--- config.mk ---
export PLATFORM = ihp-sg13g2
export DESIGN_NAME = control_unit
export DESIGN_NICKNAME = d
export VERILOG_FILES = /design/src/rtl/control_unit.sv
export SDC_FILE = /design/constraint.sdc
export NUM_CORES = 1
export LEC_CHECK = 0
export ABC_AREA = 1
export BUFFER_PORTS_ARGS = -buffer_cell sg13g2_buf_2
export CAP_MARGIN = 10
export CORE_AREA = 35 35 98 101
export CTS_BUF_LIST = sg13g2_buf_8 sg13g2_buf_16
export CTS_CLUSTER_SIZE = 6
export DETAILED_ROUTE_END_ITERATION = 10
export DIE_AREA = 0 0 133 136
export HOLD_SLACK_MARGIN = 0.08
export PLACE_DENSITY_LB_ADDON = 0.2
export SYNTH_ARGS = -nofsm -noshare
export SYNTH_HDL_FRONTEND = slang
export SYNTH_SLANG_ARGS = --single-unit
--- constraint.sdc ---
create_clock -name Clock -period 1.9 [get_ports Clock]
set_clock_uncertainty 0.1 [all_clocks]
set_input_delay 0.095 -clock Clock [delete_from_list [all_inputs] [get_ports Clock]]
set_output_delay 0.095 -clock Clock [all_outputs]
set_load 0.02 [all_outputs]
--- src/rtl/control_unit.sv ---
// ============================================================================
//  Module      : control_unit
//  Description : Hardwired Moore sequencer that fetches, decodes and executes
//                instructions by driving the datapath control strobes.
//  Revision    : 1.0 - initial release
// ============================================================================
`default_nettype none

module control_unit (
    input  logic        Clock,
    input  logic        Reset,
    input  logic        Stop,
    input  logic [31:0] IR,
    output logic        PCout,
    output logic        MARin,
    output logic        IncPC,
    output logic        Read,
    output logic        MDRin,
    output logic        MDRout,
    output logic        IRin,
    output logic        Yin,
    output logic        Zin,
    output logic        Zhighout,
    output logic        Zlowout,
    output logic        HIin,
    output logic        LOin,
    output logic        HIout,
    output logic        LOout,
    output logic        Cout,
    output logic        Gra,
    output logic        Grb,
    output logic        Grc,
    output logic        Rin,
    output logic        Rout,
    output logic [4:0]  opcode,
    output logic        Run
);

    typedef enum logic [3:0] {
        S_RESET = 4'd0,
        T0      = 4'd1,
        T1      = 4'd2,
        T2      = 4'd3,
        T3      = 4'd4,
        T4      = 4'd5,
        T5      = 4'd6,
        T6      = 4'd7,
        S_HALT  = 4'd8
    } state_t;

    localparam logic [4:0] c_OP_ADD  = 5'b00011;
    localparam logic [4:0] c_OP_OR   = 5'b01011;
    localparam logic [4:0] c_OP_AND  = 5'b01010;
    localparam logic [4:0] c_OP_ADDI = 5'b01100;
    localparam logic [4:0] c_OP_ANDI = 5'b01101;
    localparam logic [4:0] c_OP_ORI  = 5'b01110;
    localparam logic [4:0] c_OP_MUL  = 5'b01111;
    localparam logic [4:0] c_OP_DIV  = 5'b10000;
    localparam logic [4:0] c_OP_NEG  = 5'b10001;
    localparam logic [4:0] c_OP_NOT  = 5'b10010;
    localparam logic [4:0] c_OP_MFHI = 5'b10011;
    localparam logic [4:0] c_OP_MFLO = 5'b10100;
    localparam logic [4:0] c_OP_HALT = 5'b11011;

    state_t     state_q;
    state_t     state_d;
    state_t     w_next_instr;

    logic [4:0] w_op;
    logic       w_is_rr;
    logic       w_is_imm;
    logic       w_is_unary;
    logic       w_is_muldiv;
    logic       w_is_mfhi;
    logic       w_is_mflo;
    logic       w_is_halt;
    logic [4:0] w_imm_alu;
    logic       w_unused;

    assign w_op        = IR[31:27];
    assign w_unused    = ^IR[26:0];
    assign w_is_rr     = (w_op >= c_OP_ADD) && (w_op <= c_OP_OR);
    assign w_is_imm    = (w_op >= c_OP_ADDI) && (w_op <= c_OP_ORI);
    assign w_is_unary  = (w_op == c_OP_NEG) || (w_op == c_OP_NOT);
    assign w_is_muldiv = (w_op == c_OP_MUL) || (w_op == c_OP_DIV);
    assign w_is_mfhi   = (w_op == c_OP_MFHI);
    assign w_is_mflo   = (w_op == c_OP_MFLO);
    assign w_is_halt   = (w_op == c_OP_HALT);
    assign w_imm_alu   = (w_op == c_OP_ANDI) ? c_OP_AND :
                         (w_op == c_OP_ORI)  ? c_OP_OR  : c_OP_ADD;

    // Stop only matters on the edge that closes an instruction.
    assign w_next_instr = Stop ? S_HALT : T0;

    always_ff @(posedge Clock or posedge Reset) begin
        if (Reset) begin
            state_q <= S_RESET;
        end else begin
            state_q <= state_d;
        end
    end

    always_comb begin
        state_d  = state_q;
        PCout    = 1'b0;
        MARin    = 1'b0;
        IncPC    = 1'b0;
        Read     = 1'b0;
        MDRin    = 1'b0;
        MDRout   = 1'b0;
        IRin     = 1'b0;
        Yin      = 1'b0;
        Zin      = 1'b0;
        Zhighout = 1'b0;
        Zlowout  = 1'b0;
        HIin     = 1'b0;
        LOin     = 1'b0;
        HIout    = 1'b0;
        LOout    = 1'b0;
        Cout     = 1'b0;
        Gra      = 1'b0;
        Grb      = 1'b0;
        Grc      = 1'b0;
        Rin      = 1'b0;
        Rout     = 1'b0;
        opcode   = 5'b00000;
        Run      = (state_q != S_RESET) && (state_q != S_HALT);

        case (state_q)
            S_RESET: state_d = T0;
            T0: begin
                PCout   = 1'b1;
                MARin   = 1'b1;
                IncPC   = 1'b1;
                state_d = T1;
            end
            T1: begin
                Read    = 1'b1;
                MDRin   = 1'b1;
                state_d = T2;
            end
            T2: begin
                MDRout  = 1'b1;
                IRin    = 1'b1;
                state_d = T3;
            end
            T3: begin
                if (w_is_muldiv) begin
                    Gra     = 1'b1;
                    Rout    = 1'b1;
                    Yin     = 1'b1;
                    state_d = T4;
                end else if (w_is_rr || w_is_imm || w_is_unary) begin
                    Grb     = 1'b1;
                    Rout    = 1'b1;
                    Yin     = 1'b1;
                    state_d = T4;
                end else if (w_is_mfhi || w_is_mflo) begin
                    HIout   = w_is_mfhi;
                    LOout   = w_is_mflo;
                    Gra     = 1'b1;
                    Rin     = 1'b1;
                    state_d = w_next_instr;
                end else if (w_is_halt) begin
                    state_d = S_HALT;
                end else begin
                    state_d = w_next_instr;
                end
            end
            T4: begin
                Zin     = 1'b1;
                state_d = T5;
                if (w_is_imm) begin
                    Cout   = 1'b1;
                    opcode = w_imm_alu;
                end else if (w_is_rr) begin
                    Grc    = 1'b1;
                    Rout   = 1'b1;
                    opcode = w_op;
                end else begin
                    Grb    = 1'b1;
                    Rout   = 1'b1;
                    opcode = w_op;
                end
            end
            T5: begin
                Zlowout = 1'b1;
                if (w_is_muldiv) begin
                    LOin    = 1'b1;
                    state_d = T6;
                end else begin
                    Gra     = 1'b1;
                    Rin     = 1'b1;
                    state_d = w_next_instr;
                end
            end
            T6: begin
                Zhighout = 1'b1;
                HIin     = 1'b1;
                state_d  = w_next_instr;
            end
            S_HALT:  state_d = S_HALT;
            default: state_d = S_RESET;
        endcase
    end

endmodule

`default_nettype wire

==> results.md <==
- Sequential area share after synthesis: 0.205
- Tmin final: between 1 and 1.5 ns
- First-pass GRT wire length: 4540 um
- Register bank with the most flops: state_q
- Max Root-Sink Buffers: 2
- Cts repair resizes: 0
- Vias post-DR: 629
- Diodes inserted: 0
- Final hold violation count: 0
- Worst-path clk slew: 0.02 ns
- Core ar.: 3800 um2
- Worst slew pin tran: 0.279 ns
- Crit Path Category: reg -> out
- Row cnt: 16
- Setup TNS Final: 0 ns
- Design Area, Final: between 1000 and 1500 um2
- Die H: 136 um
- Max reg flops: 4
- Setup crit end kind: primary output
- Ys Warns: 1
- Switching portion of total power: 0.407
- Pins over their fanout limit: 0
- Startpoint types: register
- Post-route setup slack: 0.640 ns
- Clock share of power: 0.208
- Place WS: around 0.76 ns
- Routed Wire Length: 3140 um
- Clock Latency Late Sink: approximately 0.12 ns
- CTS sink cnt: 4
- Yosys reg bits: 4
- Share of total power in combinational logic: 0.521
- Grt ovf: 0
- DIE AREA: 18100 um2
- Final GP Congestion: ~0.51
- Initial antenna violation count: 0
- Commonest non-fill, non-tap cell in the layout: buf_2
- Max_cap viols: 0
- DP Area: 1220 um2
- Status: completed
- WL/cell: 24.4 um
- Syn Inst Count: 97
- Final core utilization: 0.340
- Worst Path Required: ~1.7 ns
- Htree depth: 1
- Num CTS Buffers: 3
- LEAKAGE: 160 nW
- Post-CTS Setup Repair Bufs: 0
- Max-slew headroom: 0.889
- Number of port buffers: 34
- Initial Util: 0.251
- Cell Pwr Density: 533 nW/um2
- CTS Root Cell: buf_8
- Mapped Area: 956 um2
- Starting DRC count in detailed routing: 6
- Worst Hold Class: in -> reg
- Tot GR Track Use: 0.0239
- Largest registers: state_q: 4 flops
- Nets: between 150 and 200
- Crit-path max FO: 7
- Leading cell types in the layout, fill and taps excluded: buf_2 (34), nor2_1 (18), nand2_1 (17), inv_1 (12), nand3_1 (11)
- Dpl hpwl: 2850 um
- DRT Pass-1 Iters: 2
- Final setup viols: 0
- CTS tree: built
- Sw Pwr: 280 uW
- Worst Path Arrival: 1.07 ns
- Syn-to-layout area delta: 35.1%
- Synth cell types: 20
- Chip width: approximately 130 um
- Internal: 408 uW
- Antenna violation net count after detailed routing: 0
- Largest net degree at the start of global routing: 8
- # Taps: 0
- Share of cells above drive strength 1: 0.403
- Vias in the first global route: 686
- Synth Area per Inst: 9.86 um2
- RSZ-0062 raised after global routing: false
- I/O pin count: slightly above 60
- Worst VDD drop: 0.000973 V
- Part of the cycle the worst path needs: 0.663
- Max Fclk: 794 MHz
- Post-DR vias/cell: 4.88
- Part of the power in registers: 0.271
- Post-CTS Hold Buffers: 0
- DRC: 0
- Slew Viols, Final: 0
- Layout fillers: 290
- Syn Nets: 132
[stage by stage]
step / total power, mW / hold WS (ns) / cells
CTS: 0.701 / 0.104 / 129
floorplan: 0.419 / 0.122 / 97
global route: 0.735 / 0.133 / 129
detailed placement: 0.554 / 0.228 / 126
finish: 0.688 / 0.101 / 129
global placement: 0.555 / 0.241 / 126
[path summary, 6_finish.rpt]
kind	startpoint	to	slack, ns	cells after the start
max	state_q[2]	opcode[2]	0.64	8
min	Stop	state_q[3]	0.10	3
max reg2reg	state_q[1]	state_q[2]	0.85	6
min reg2reg	state_q[3]	state_q[3]	0.27	2
max in group asynchronous	Reset	state_q[3]	1.54	2
min in group asynchronous	Reset	state_q[2]	0.14	2
[final cells by class]
type / count / area [um2] / share of cell area
inverter: 16 / 98.0 / 0.0758
multi-input combinational: 71 / 611 / 0.473
clock buffer: 3 / 70.8 / 0.0548
sequential: 4 / 196 / 0.152
timing repair buffer: 35 / 316 / 0.244
[Yosys cell counts]
cell | n | area, um2
nor2b_1 | 1 | 9.07
o21ai_1 | 3 | 27.2
dfrbpq_1 | 4 | 196
nand2_1 | 17 | 123
nor2b_2 | 2 | 25.4
nor2_1 | 18 | 131
nand2b_1 | 1 | 9.07
nand3_1 | 11 | 99.8
a21oi_1 | 4 | 36.3
inv_1 | 12 | 65.3
nor2_2 | 2 | 21.8
nand4_1 | 1 | 10.9
inv_2 | 3 | 21.8
nand2_2 | 7 | 76.2
buf_1 | 5 | 36.3
and3_1 | 1 | 12.7
nor4_1 | 1 | 10.9
buf_4 | 1 | 14.5
nor3_1 | 2 | 18.1
inv_4 | 1 | 10.9
[routing by layer]
layer,wire length (um),track usage
Metal2,1500,0.0482
Metal3,1640,0.0471
Metal4,0,0
Metal5,0,0
[critical path: stages (launching register included)]
cell	delay, ns
dfrbpq_1	0.20
inv_1	0.05
nor2_1	0.07
nand3_1	0.07
buf_1	0.14
inv_1	0.13
nand2_1	0.09
nor2b_1	0.06
buf_2	0.12
[cell families (layout without fill, tap and decap cells)]
group                  after synthesis  after routing  share of synthesized area
and+or+nand+nor                     64             64                      0.573
DFF                                  4              4                      0.205
AOI/OAI and AO/OA                    7              7                     0.0664
buffers and inverters               22             54                      0.156
[power by group through the flow]
stage | Clock, mW | Combinational (mW) | Sequential (mW)
after floorplan | 0 | 0.237 | 0.182
after global placement | 0 | 0.368 | 0.187
after detailed placement | 0 | 0.367 | 0.187
after CTS | 0.145 | 0.369 | 0.187
after global routing | 0.148 | 0.397 | 0.190
final | 0.143 | 0.359 | 0.187
Note: power is estimated with default switching activity, not from simulation.
